==> src/rtl/jtag_pkg.sv <==
// Shared TAP controller types: state encoding, opcodes and select bundle.
package jtag_pkg;

  localparam int IR_LEN = 4;

  typedef enum logic [3:0] {
    TLR    = 4'h0,
    RTI    = 4'h1,
    SEL_DR = 4'h2,
    CAP_DR = 4'h3,
    SH_DR  = 4'h4,
    EX1_DR = 4'h5,
    PAU_DR = 4'h6,
    EX2_DR = 4'h7,
    UPD_DR = 4'h8,
    SEL_IR = 4'h9,
    CAP_IR = 4'hA,
    SH_IR  = 4'hB,
    EX1_IR = 4'hC,
    PAU_IR = 4'hD,
    EX2_IR = 4'hE,
    UPD_IR = 4'hF
  } tap_state_e;

  localparam logic [IR_LEN-1:0] OP_EXTEST  = 4'b0000;
  localparam logic [IR_LEN-1:0] OP_SAMPLE  = 4'b0001;
  localparam logic [IR_LEN-1:0] OP_IDCODE  = 4'b0010;
  localparam logic [IR_LEN-1:0] OP_DEBUG   = 4'b1000;
  localparam logic [IR_LEN-1:0] OP_MBIST   = 4'b1001;
  localparam logic [IR_LEN-1:0] OP_BYPASS  = 4'b1111;
  localparam logic [IR_LEN-1:0] CAPTURE_IR = 4'b0101;

  typedef struct packed {
    logic extest;
    logic sample;
    logic idcode;
    logic debug;
    logic mbist;
    logic bypass;
  } sel_t;

endpackage

==> src/rtl/jtag_tap_fsm.sv <==
// 16-state TAP FSM: state register, next-state logic and state strobes.
module jtag_tap_fsm
  import jtag_pkg::*;
(
  input  logic       tclk,
  input  logic       rst,
  input  logic       tms,
  output tap_state_e state,
  output tap_state_e next_state,
  output logic       tlr,
  output logic       shift_dr,
  output logic       pause_dr,
  output logic       update_dr,
  output logic       capture_dr
);

  always_ff @(posedge tclk or posedge rst) begin
    if (rst) state <= TLR;
    else     state <= next_state;
  end

  always_comb begin
    next_state = state;
    unique case (state)
      TLR:    next_state = tms ? TLR    : RTI;
      RTI:    next_state = tms ? SEL_DR : RTI;
      SEL_DR: next_state = tms ? SEL_IR : CAP_DR;
      CAP_DR: next_state = tms ? EX1_DR : SH_DR;
      SH_DR:  next_state = tms ? EX1_DR : SH_DR;
      EX1_DR: next_state = tms ? UPD_DR : PAU_DR;
      PAU_DR: next_state = tms ? EX2_DR : PAU_DR;
      EX2_DR: next_state = tms ? UPD_DR : SH_DR;
      UPD_DR: next_state = tms ? SEL_DR : RTI;
      SEL_IR: next_state = tms ? TLR    : CAP_IR;
      CAP_IR: next_state = tms ? EX1_IR : SH_IR;
      SH_IR:  next_state = tms ? EX1_IR : SH_IR;
      EX1_IR: next_state = tms ? UPD_IR : PAU_IR;
      PAU_IR: next_state = tms ? EX2_IR : PAU_IR;
      EX2_IR: next_state = tms ? UPD_IR : SH_IR;
      UPD_IR: next_state = tms ? SEL_DR : RTI;
      default: next_state = TLR;
    endcase
  end

  assign tlr        = (state == TLR);
  assign shift_dr   = (state == SH_DR);
  assign pause_dr   = (state == PAU_DR);
  assign update_dr  = (state == UPD_DR);
  assign capture_dr = (state == CAP_DR);

endmodule

==> src/rtl/jtag_tap_ctrl.sv <==
// TAP controller top: IR, BYPASS/IDCODE registers, decode and TDO mux.
module jtag_tap_ctrl
  import jtag_pkg::*;
#(
  parameter logic [31:0] IDCODE_VALUE = 32'h1018_0A4B
) (
  input  logic tclk,
  input  logic test_logic_reset_i,
  input  logic tms_i,
  input  logic tdi_i,
  output logic tdo_o,
  output logic tdo_oe_o,
  output logic tdi_o,
  output logic test_logic_reset_o,
  output logic shift_dr_o,
  output logic pause_dr_o,
  output logic update_dr_o,
  output logic capture_dr_o,
  output logic extest_sel_o,
  output logic sample_preload_sel_o,
  output logic idcode_sel_o,
  output logic debug_sel_o,
  output logic mbist_sel_o,
  output logic bypass_sel_o,
  input  logic bs_chain_tdo_i,
  input  logic debug_tdo_i,
  input  logic mbist_tdo_i
);

  tap_state_e        state;
  tap_state_e        next_state;
  logic [IR_LEN-1:0] ir_sr;
  logic [IR_LEN-1:0] ir;
  logic              bypass;
  logic [31:0]       idcode_sr;
  sel_t              sel;
  logic              dr_tdo;

  jtag_tap_fsm u_fsm (
    .tclk       (tclk),
    .rst        (test_logic_reset_i),
    .tms        (tms_i),
    .state      (state),
    .next_state (next_state),
    .tlr        (test_logic_reset_o),
    .shift_dr   (shift_dr_o),
    .pause_dr   (pause_dr_o),
    .update_dr  (update_dr_o),
    .capture_dr (capture_dr_o)
  );

  assign tdi_o = tdi_i;

  always_ff @(posedge tclk or posedge test_logic_reset_i) begin
    if (test_logic_reset_i) begin
      ir_sr <= OP_IDCODE;
      ir    <= OP_IDCODE;
    end else begin
      if (state == CAP_IR)
        ir_sr <= CAPTURE_IR;
      else if (state == SH_IR)
        ir_sr <= {tdi_i, ir_sr[IR_LEN-1:1]};
      // TLR entry via TMS must win so the select is IDCODE on arrival
      if (next_state == TLR)
        ir <= OP_IDCODE;
      else if (state == UPD_IR)
        ir <= ir_sr;
    end
  end

  always_ff @(posedge tclk or posedge test_logic_reset_i) begin
    if (test_logic_reset_i) begin
      bypass    <= 1'b0;
      idcode_sr <= IDCODE_VALUE;
    end else begin
      if (state == CAP_DR)
        bypass <= 1'b0;
      else if (state == SH_DR)
        bypass <= tdi_i;
      if (sel.idcode && state == CAP_DR)
        idcode_sr <= IDCODE_VALUE;
      else if (sel.idcode && state == SH_DR)
        idcode_sr <= {tdi_i, idcode_sr[31:1]};
    end
  end

  always_comb begin
    sel = '0;
    case (ir)
      OP_EXTEST: sel.extest = 1'b1;
      OP_SAMPLE: sel.sample = 1'b1;
      OP_IDCODE: sel.idcode = 1'b1;
      OP_DEBUG:  sel.debug  = 1'b1;
      OP_MBIST:  sel.mbist  = 1'b1;
      default:   sel.bypass = 1'b1;
    endcase
  end

  assign extest_sel_o         = sel.extest;
  assign sample_preload_sel_o = sel.sample;
  assign idcode_sel_o         = sel.idcode;
  assign debug_sel_o          = sel.debug;
  assign mbist_sel_o          = sel.mbist;
  assign bypass_sel_o         = sel.bypass;

  always_comb begin
    dr_tdo = bypass;
    unique case (1'b1)
      sel.extest: dr_tdo = bs_chain_tdo_i;
      sel.sample: dr_tdo = bs_chain_tdo_i;
      sel.idcode: dr_tdo = idcode_sr[0];
      sel.debug:  dr_tdo = debug_tdo_i;
      sel.mbist:  dr_tdo = mbist_tdo_i;
      sel.bypass: dr_tdo = bypass;
      default:    dr_tdo = bypass;
    endcase
  end

  always_ff @(negedge tclk or posedge test_logic_reset_i) begin
    if (test_logic_reset_i) begin
      tdo_o    <= 1'b0;
      tdo_oe_o <= 1'b0;
    end else begin
      tdo_oe_o <= (state == SH_DR) || (state == SH_IR);
      if (state == SH_IR)
        tdo_o <= ir_sr[0];
      else if (state == SH_DR)
        tdo_o <= dr_tdo;
    end
  end

endmodule
==> config.mk <==
export PLATFORM = asap7
export DESIGN_NAME = jtag_tap_ctrl
export DESIGN_NICKNAME = d
export VERILOG_FILES = /design/src/rtl/jtag_pkg.sv /design/src/rtl/jtag_tap_fsm.sv /design/src/rtl/jtag_tap_ctrl.sv
export SDC_FILE = /design/constraint.sdc
export NUM_CORES = 1
export LEC_CHECK = 0
export ABC_AREA = 1
export BUFFER_PORTS_ARGS = -buffer_cell BUFx2_ASAP7_75t_R
export CAP_MARGIN = 20
export CORE_MARGIN = 1
export CORE_UTILIZATION = 45
export CORNER = BC
export DETAILED_ROUTE_END_ITERATION = 10
export PLACE_DENSITY = 0.76
export SLEW_MARGIN = 20
export SYNTH_ARGS = -nofsm -noshare
export SYNTH_HDL_FRONTEND = slang
export SYNTH_SLANG_ARGS = --single-unit
export TNS_END_PERCENT = 10
==> constraint.sdc <==
# times in ps, capacitances in fF
create_clock -name tclk -period 330 [get_ports tclk]
set_input_delay 33 -clock tclk [delete_from_list [all_inputs] [get_ports tclk]]
set_output_delay 33 -clock tclk [all_outputs]
set_load 1 [all_outputs]
==> reports/metrics.yaml, run 1 <==
outcome:
  status: "completed"
synth:
  ys_types: 29
  synth_top_area_share: 0.4461
  synthTopCellsByArea: "DFFASRHQNx1 (45%), AOI21x1 (7.9%), NAND2x1 (5.7%)"
  syn_area_um2: 39.94
  ys_seq_area_frac: 0.4461
  yosys.area.top_type: "DFFASRHQNx1"
  yosys_warnings: 1
  avgSynthCellArea_um2: 0.1437
  synth-seq-cells: 47
  netlist_instances: 278
critical_path:
  crit_fanout: 2
  end_kind: "primary output"
  cp.arrival_ps: 285
  required_ps: 297
  crit_type: "reg2out"
  rr_worst_depth: 7
  cp-start-kind: "flop"
clock_network:
  cts.sinks: 47
  post-cts-setup-buffer-count: 0
  cts_root_buf: "BUFx2"
  cts_made_buffers: 5
  cts_tree: "built"
  clk_latency_ps: 47
  htreeDepth: 2
  cts_hold_buf: 0
  clock_path_buffers: 2
  clkTransAtPathRegs_ps: 36
  cts_resized: 0
floorplan:
  core_um2: 85.76
  num_io_pins: 21
  initial_core_util: 0.4657
  die_h_um: 11.42
  fp.dieArea_um2: 130.4
  die_w_um: 11.42
  rows: 34
final_layout:
  multi_input_area_um2: 18.37
  fin_cells: 418
  register_area_um2: 17.82
  antenna_cells: 0
  nets: 356
  syn_to_final_growth_pct: 14.68
  drive_gt1_frac: 0.2600
  fillers: 447
drt:
  post_drt_wl_per_cell_um: 1.548
  m3_length_um: 339
  wirelength_um: 647
  route.detailed.drc: 0
  drt_iter0_drc: 35
  vias_per_cell: 6.170
  m2_length_um: 253
  drt_pass1_iterations: 3
  num_vias: 2579
  postRouteAntennaNets: 0
  m4WireLength_um: 40
power_and_ir_drop:
  seqPwrFrac: 0.339
  ir_worst_vdd_uv: 7579
  total_power_mw: 1.323
  p_int_mw: 0.7010
  pwr_density_cell_nw_per_um2: 28900
  p_leak_nw: 22.13
  sw_frac_of_total: 0.4703
  p_sw_mw: 0.6223
  p_comb_frac: 0.577
  p_clk_frac: 0.083
global_routing:
  grt_pass1_vias: 2502
  grt_max_degree: 36
  grt_pass1_wl_um: 1129
  overflow: 0
  grt_usage: 0.06318
placed_design:
  port_buffers: 20
  dp_hpwl_um: 487.7
  place_congestion: 0.5031
  placed_cells: 409
timing:
  tns_ps: 0
  max_slew_margin: 0.6961
  slew_violations: 0
  setup-violations-final: 0
  rsz0062_at_grt: "false"
  final-hold-violation-count: 0
  finClkSkew_ps: 8.202
  worstMarginPinSlew_ps: 97.25
worst_hold_path:
  hold_path_class: "in2async"
run:
  cap_violations: 0
[per-stage QoR]
stage | hold WS [ps] | instance area [µm²] | util | setup slack (ps)
final | 1.333 | 45.80 | 0.5340 | 11.63
after global routing | 1.336 | 45.80 | 0.5340 | 6.708
after CTS | 2.207 | 45.80 | 0.5340 | 10.71
after detailed placement | 38.00 | 44.89 | 0.5235 | 13.59
after global placement | 37.44 | 44.89 | 0.5235 | 15.42
after floorplan | 36.17 | 41.95 | - | 3.084
[Yosys cell counts, drive strengths merged]
cell       instances
OA21              22
NOR3               2
XOR2               2
OAI21             18
AOI22              5
OAI22              1
TIEHI              1
AND3               9
AND2               6
NAND3              5
AO22               2
DFFASRHQN         47
AO21              20
NAND2             31
NOR2              20
AND4               1
AO32               1
AOI21             27
BUF               16
INV               42
[layout make-up]
type | instances | area share
Sequential cell | 47 | 0.3890
Inverter | 41 | 0.04425
Tie cell | 47 | 0.04489
Clock inverter | 5 | 0.01273
Multi-Input combinational cell | 172 | 0.4011
Timing Repair Buffer | 33 | 0.05667
Clock buffer | 5 | 0.007959
Tap cell | 68 | 0.04330
[power groups by stage]
stage	registers (mW)	logic (mW)	clock network, mW
6_report	0.449	0.764	0.110
5_1_grt	0.455	0.802	0.118
4_1_cts	0.450	0.766	0.112
3_5_place_dp	0.457	0.764	0.00260
3_3_place_gp	0.454	0.758	0.00260
2_1_floorplan	0.441	0.706	0.00260
[state kept, by name (all words and copies together), names as in the netlist]
register,cells
bypass,1
idcode_sr,32
ir,4
ir_sr,4
tdo_o,1
tdo_oe_o,1
u_fsm.state,4
[cells in the final DEF, fill, tap and decap left out, types with 6 or more instances in the layout]
cell          n
NAND2x1      26
AND3x1        9
TIEHIx1      47
OAI21x1      18
AND2x2        6
BUFx3        13
NOR2x1       16
BUFx2        25
INVx1        34
OA21x2       22
AO21x1       18
AOI21x1      27
DFFASRHQNx1  47
[final timing paths]
kind                                           start                        end  slack (ps)
min in group tclk                              tdi_i       ir_sr[3]$_DFFE_PP0P_           4
max in group asynchronous         test_logic_reset_i         tdo_oe_o$_DFF_NP0_         150
hold / removal                    test_logic_reset_i          ir[3]$_DFFE_PP0P_           1
setup reg to reg            u_fsm.state[3]$_DFF_PP0_          tdo_o$_DFFE_NP0P_          15
hold reg to reg            idcode_sr[28]$_DFFE_PP1P_  idcode_sr[28]$_DFFE_PP1P_          39
setup / recovery                   tdo_o$_DFFE_NP0P_                      tdo_o          12
[worst max-delay path: stages, from the launching register on]
cell and delay (ps):
DFFASRHQNx1 39, INVx1 13, BUFx2 16
[cell families after synthesis]
logic type,share of synthesized area
buf+inv,0.09273
xor+xnor,0.008032
other cells,0.001095
simple gates,0.1884
compound gates,0.2636
flops,0.4461
[routing by layer]
layer / up-vias / part of all wire / GRT usage
M1: 993 / - / -
M2: 1460 / 0.39 / 0.1497
M3: 108 / 0.52 / 0.1277
M4: 18 / 0.062 / 0.01623
M5: 0 / 0.020 / 0.01430
M6: 0 / 0 / 0
M7: - / 0 / 0
No activity file was read; power rests on OpenSTA's default activity.
==> run 2, diff against run 1 <==
--- a/config.mk
+++ b/config.mk
@@ -8,12 +8,11 @@
 export ABC_AREA = 1
 export BUFFER_PORTS_ARGS = -buffer_cell BUFx2_ASAP7_75t_R
 export CAP_MARGIN = 20
-export CORE_MARGIN = 1
+export CORE_MARGIN = 0.75
 export CORE_UTILIZATION = 45
 export CORNER = BC
 export DETAILED_ROUTE_END_ITERATION = 10
 export PLACE_DENSITY = 0.76
-export SLEW_MARGIN = 20
 export SYNTH_ARGS = -nofsm -noshare
 export SYNTH_HDL_FRONTEND = slang
 export SYNTH_SLANG_ARGS = --single-unit
==> run 2 against run 1 <==
- sequential share of layout area is 0.26 points higher
- register-to-register slack lost 2 ps
- setup slack better by 1.3 ps
- global-route usage increased by 0.92 points
- largest cell class unchanged
- critical path type unchanged
==> reports/metrics.yaml, run 2 (synthesized netlist as in run 1, its figures left out) <==
critical_path:
  crit_fanout: 2
  worstPathCellList: "INVx1 > BUFx2"
  required_ps: 297
  crit_type: "reg2out"
  cp.arrival_ps: 284
  end_kind: "primary output"
  cp-start-kind: "flop"
  cp_slowest_cell: "DFFASRHQNx1"
  max_stage_delay_ps: 39
power_and_ir_drop:
  p_leak_nw: 22.00
  pwr_density_cell_nw_per_um2: 29010
  ir_worst_vdd_uv: 6765
  total_power_mw: 1.320
drt:
  wirelength_um: 659
  drt_iter0_drc: 64
  route.detailed.drc: 0
  vias_per_cell: 6.197
  drt_pass1_iterations: 2
  num_vias: 2584
  postRouteAntennaNets: 0
  post_drt_wl_per_cell_um: 1.580
placed_design:
  dp_hpwl_um: 489.5
  place_congestion: 0.5288
  port_buffers: 20
  dp_slack_ps: 12.89
final_layout:
  syn_to_final_growth_pct: 13.91
  nets: 355
  multi_input_area_um2: 18.37
  antenna_cells: 0
  register_area_um2: 17.82
  largest-register: "idcode_sr"
  drive_gt1_frac: 0.2579
  final_cell_mix: "DFFASRHQNx1 (47), TIEHIx1 (47), INVx1 (34), AOI21x1 (27), NAND2x1 (26)"
  largest_reg_flops: 32
  fillers: 447
floorplan:
  initial_core_util: 0.4630
  rows: 34
  die_h_um: 10.92
  core_um2: 86.26
  die_w_um: 10.92
  num_io_pins: 21
  fp.dieArea_um2: 119.2
timing:
  finClkSkew_ps: 7.776
  slew_violations: 0
  finalWorstSetupSlack_ps: 12.90
  final-hold-violation-count: 0
  tns_ps: 0
  rsz0062_at_grt: "false"
  max_slew_margin: 0.7103
  setup-violations-final: 0
  worstMarginPinSlew_ps: 92.69
global_routing:
  overflow: 0
  grt_max_degree: 36
  grt_usage: 0.07239
  grt_pass1_wl_um: 1151
  grt_pass1_vias: 2467
clock_network:
  cts_hold_buf: 0
  clkTransAtPathRegs_ps: 35
  cts_tree: "built"
  clk_latency_ps: 47
  post-cts-setup-buffer-count: 0
  cts_root_buf: "BUFx2"
  cts.sinks: 47
  clock_path_buffers: 2
  htreeDepth: 2
  cts_resized: 0
  cts_made_buffers: 5
outcome:
  status: "completed"
run:
  cap_violations: 0
worst_hold_path:
  hold_path_class: "in2async"
[run 2: cell types whose count changed in the layout (fill, tap and decap cells not counted), sizes merged]
cell	previous run	this run
BUF	38	37
CKINVDC	1	0
INV	45	46
[run 2: final timing paths]
check / start / to / slack (ps) / cells after the start
hold / removal: test_logic_reset_i / ir[0]$_DFFE_PP0P_ / 3 / 2
setup / recovery: tdo_o$_DFFE_NP0P_ / tdo_o / 13 / 2
min in group tclk: tdi_i / ir_sr[3]$_DFFE_PP0P_ / 4 / 2
max in group asynchronous: test_logic_reset_i / tdo_oe_o$_DFF_NP0_ / 147 / 2
setup reg to reg: u_fsm.state[3]$_DFF_PP0_ / tdo_o$_DFFE_NP0P_ / 13 / 7
hold reg to reg: idcode_sr[20]$_DFFE_PP1P_ / idcode_sr[20]$_DFFE_PP1P_ / 38 / 1
[run 2: final cells by class]
class | count | share of cell area
inverter | 41 | 0.04455
timing repair buffer | 32 | 0.05513
multi-input combinational | 172 | 0.4038
sequential | 47 | 0.3917
tap | 68 | 0.04359
tie | 47 | 0.04519
clock inverter | 5 | 0.008013
clock buffer | 5 | 0.008013
[run 2: per-stage QoR]
| step | util | area [µm²] | hold slack, ps | cells |
|---|---|---|---|---|
| after floorplan | - | 41.95 | 36.17 | 324 |
| after global placement | 0.5194 | 44.80 | 37.37 | 408 |
| after detailed placement | 0.5194 | 44.80 | 37.58 | 408 |
| after CTS | 0.5274 | 45.49 | 2.592 | 417 |
| after global routing | 0.5274 | 45.49 | 1.555 | 417 |
| final | 0.5274 | 45.49 | 2.847 | 417 |
[run 2: critical path, delay by kind of cell, from the launching register on]
kind	cells	cell delay [ps]
buf+inv	2	28
flops	1	39
[run 2: layer usage]
metal / wire (µm) / share of wire / vias to the layer above / track usage
M1: - / - / 991 / -
M2: 252 / 0.38 / 1459 / 0.1667
M3: 344 / 0.52 / 114 / 0.1488
M4: 49 / 0.074 / 20 / 0.02195
M5: 14 / 0.021 / 0 / 0.01557
M6: 0 / 0 / 0 / 0
M7: 0 / 0 / - / 0
[run 2: report_power, final]
part	switching (mW)	internal [mW]	leakage, nW
logic	0.457	0.305	16.1
registers	0.0847	0.365	5.49
clock network	0.0793	0.0294	0.462
total	0.621	0.698	22.0
==> run 3, diff against run 2 <==
--- a/config.mk
+++ b/config.mk
@@ -16,4 +16,4 @@
 export SYNTH_ARGS = -nofsm -noshare
 export SYNTH_HDL_FRONTEND = slang
 export SYNTH_SLANG_ARGS = --single-unit
-export TNS_END_PERCENT = 10
+export TNS_END_PERCENT = 50
==> constraint.sdc (replaced) <==
# times in ps, capacitances in fF
create_clock -name tclk -period 300 [get_ports tclk]
set_input_delay 30 -clock tclk [delete_from_list [all_inputs] [get_ports tclk]]
set_output_delay 30 -clock tclk [all_outputs]
set_load 1 [all_outputs]
==> run 3 against run 2 <==
- clock-buffer cell count did not move
- non-clock buffer count rose by 8
- die area did not move
- sequential power rose by 9.8%
- first-iteration DRC count rose by 31%
- final cell count rose by 1.7%
- total power rose by 11%
- critical endpoint unchanged
==> reports/metrics.yaml, run 3 (synthesized netlist as in run 1, its figures left out) <==
floorplan:
  rows: 34
  num_io_pins: 21
  core_um2: 86.26
  initial_core_util: 0.4630
  die_h_um: 10.92
  die_w_um: 10.92
  fp.dieArea_um2: 119.2
power_and_ir_drop:
  p_sw_mw: 0.6787
  p_comb_frac: 0.589
  p_int_mw: 0.7812
  p_leak_nw: 22.66
  pwr_density_cell_nw_per_um2: 31640
  seqPwrFrac: 0.338
  ir_worst_vdd_uv: 7688
  sw_frac_of_total: 0.4649
  p_clk_frac: 0.073
drt:
  route.detailed.drc: 0
  num_vias: 2617
  m4WireLength_um: 43
  wirelength_um: 636
  m2_length_um: 248
  post_drt_wl_per_cell_um: 1.500
  drt_pass1_iterations: 2
  m3_length_um: 333
  drt_iter0_drc: 84
  vias_per_cell: 6.172
  postRouteAntennaNets: 0
clock_network:
  clk_latency_ps: 45
  cts.sinks: 47
  cts_resized: 0
  clock_path_buffers: 2
  htreeDepth: 2
  cts_tree: "built"
  cts_root_buf: "BUFx2"
  clkTransAtPathRegs_ps: 31
  cts_made_buffers: 5
timing:
  finClkSkew_ps: 7.504
  finalWorstSetupSlack_ps: 5.140
  hold_ws_ps: 10.44
  max_slew_margin: 0.7534
  slew_violations: 0
  tns_ps: 0
  setup-violations-final: 0
  worstMarginPinSlew_ps: 78.90
  final-hold-violation-count: 0
critical_path:
  required_ps: 270
  cp-start-kind: "flop"
  crit_fanout: 2
  r2r-end: "tdo_o$_DFFE_NP0P_"
  rr_worst_depth: 6
  cp.arrival_ps: 265
  end_kind: "primary output"
  crit_type: "reg2out"
  r2r-start: "ir[3]$_DFFE_PP0P_"
  rrSetupSlack_ps: 8
final_layout:
  syn_to_final_growth_pct: 15.55
  largest-register: "idcode_sr"
  fin_util: 0.5350
  fin_cells: 424
  register_area_um2: 17.82
  fillers: 454
  multi_input_area_um2: 18.44
  final_cell_mix: "DFFASRHQNx1 (47), TIEHIx1 (47), INVx1 (33), AOI21x1 (27)"
  largest_reg_flops: 32
  nets: 363
  drive_gt1_frac: 0.2809
  antenna_cells: 0
global_routing:
  grt_pass1_vias: 2472
  grt_pass1_wl_um: 1126
  grt_max_degree: 33
  grt_usage: 0.07029
  overflow: 0
placed_design:
  dp_slack_ps: 6.648
  place_congestion: 0.5455
  dp_hpwl_um: 491.6
  port_buffers: 20
  placed_cells: 414
worst_hold_path:
  min_path_cells: 3
  min_from: "tms_i"
  hold-path-endpoint: "u_fsm.state[1]$_DFF_PP0_"
  hold_path_class: "in2reg"
outcome:
  status: "completed"
run:
  cap_violations: 0
run 3: worst max path at each step:
stage | from | endpoint | slack [ps] | cells after the start
after floorplan | ir[3]$_DFFE_PP0P_ | tdo_o$_DFFE_NP0P_ | -1 | 6
after global placement | ir[2]$_DFFE_PP0P_ | tdo_o$_DFFE_NP0P_ | 10 | 6
after detailed placement | ir[3]$_DFFE_PP0P_ | tdo_o$_DFFE_NP0P_ | 7 | 6
after CTS | tdo_o$_DFFE_NP0P_ | tdo_o | 1 | 2
after global routing | tdo_o$_DFFE_NP0P_ | tdo_o | -0.03 | 2
final | tdo_o$_DFFE_NP0P_ | tdo_o | 5 | 2
run 3: worst max-delay path, stage by stage, from the launching register on:
cell,delay [ps]
DFFASRHQNx1,40
INVx1,11
BUFx2,15
run 3: cell type report:
cell class,count,area share
well taps,68,0.04297
flip-flops and latches,47,0.3861
clock buffers,5,0.007899
tie cells,47,0.04455
multi-input cells,172,0.3997
clock inverters,4,0.005055
inverters,41,0.04455
repair buffers,40,0.06919
run 3: per-stage QoR:
stage | total power, mW | area (µm²)
after global routing | 1.519 | 46.15
final | 1.460 | 46.15
after CTS | 1.461 | 45.99
after floorplan | 1.273 | 42.06
after global placement | 1.353 | 45.43
after detailed placement | 1.362 | 45.43
run 3: metal layers:
| metal | track usage | vias to the layer above | share of wire |
|---|---|---|---|
| M6 | 0 | 0 | 0 |
| M1 | - | 1006 | - |
| M7 | 0 | - | 0 |
| M4 | 0.02062 | 23 | 0.068 |
| M3 | 0.1483 | 108 | 0.52 |
| M5 | 0.01384 | 0 | 0.017 |
| M2 | 0.1592 | 1480 | 0.39 |
run 3: timing repair:
item | 4_1_cts | 5_1_grt
endpoints found under the hold margin | 0 | 1
setup endpoints to repair | 0 | 1
setup buffers | 0 | 1
hold buffers | 0 | 1
run 3: power by group through the flow:
stage / clock, mW / combinational, mW / sequential, mW
3_5_place_dp: 0.00286 / 0.858 / 0.502
6_report: 0.106 / 0.860 / 0.493
3_3_place_gp: 0.00286 / 0.852 / 0.499
5_1_grt: 0.116 / 0.901 / 0.502
4_1_cts: 0.108 / 0.860 / 0.494
2_1_floorplan: 0.00286 / 0.785 / 0.485
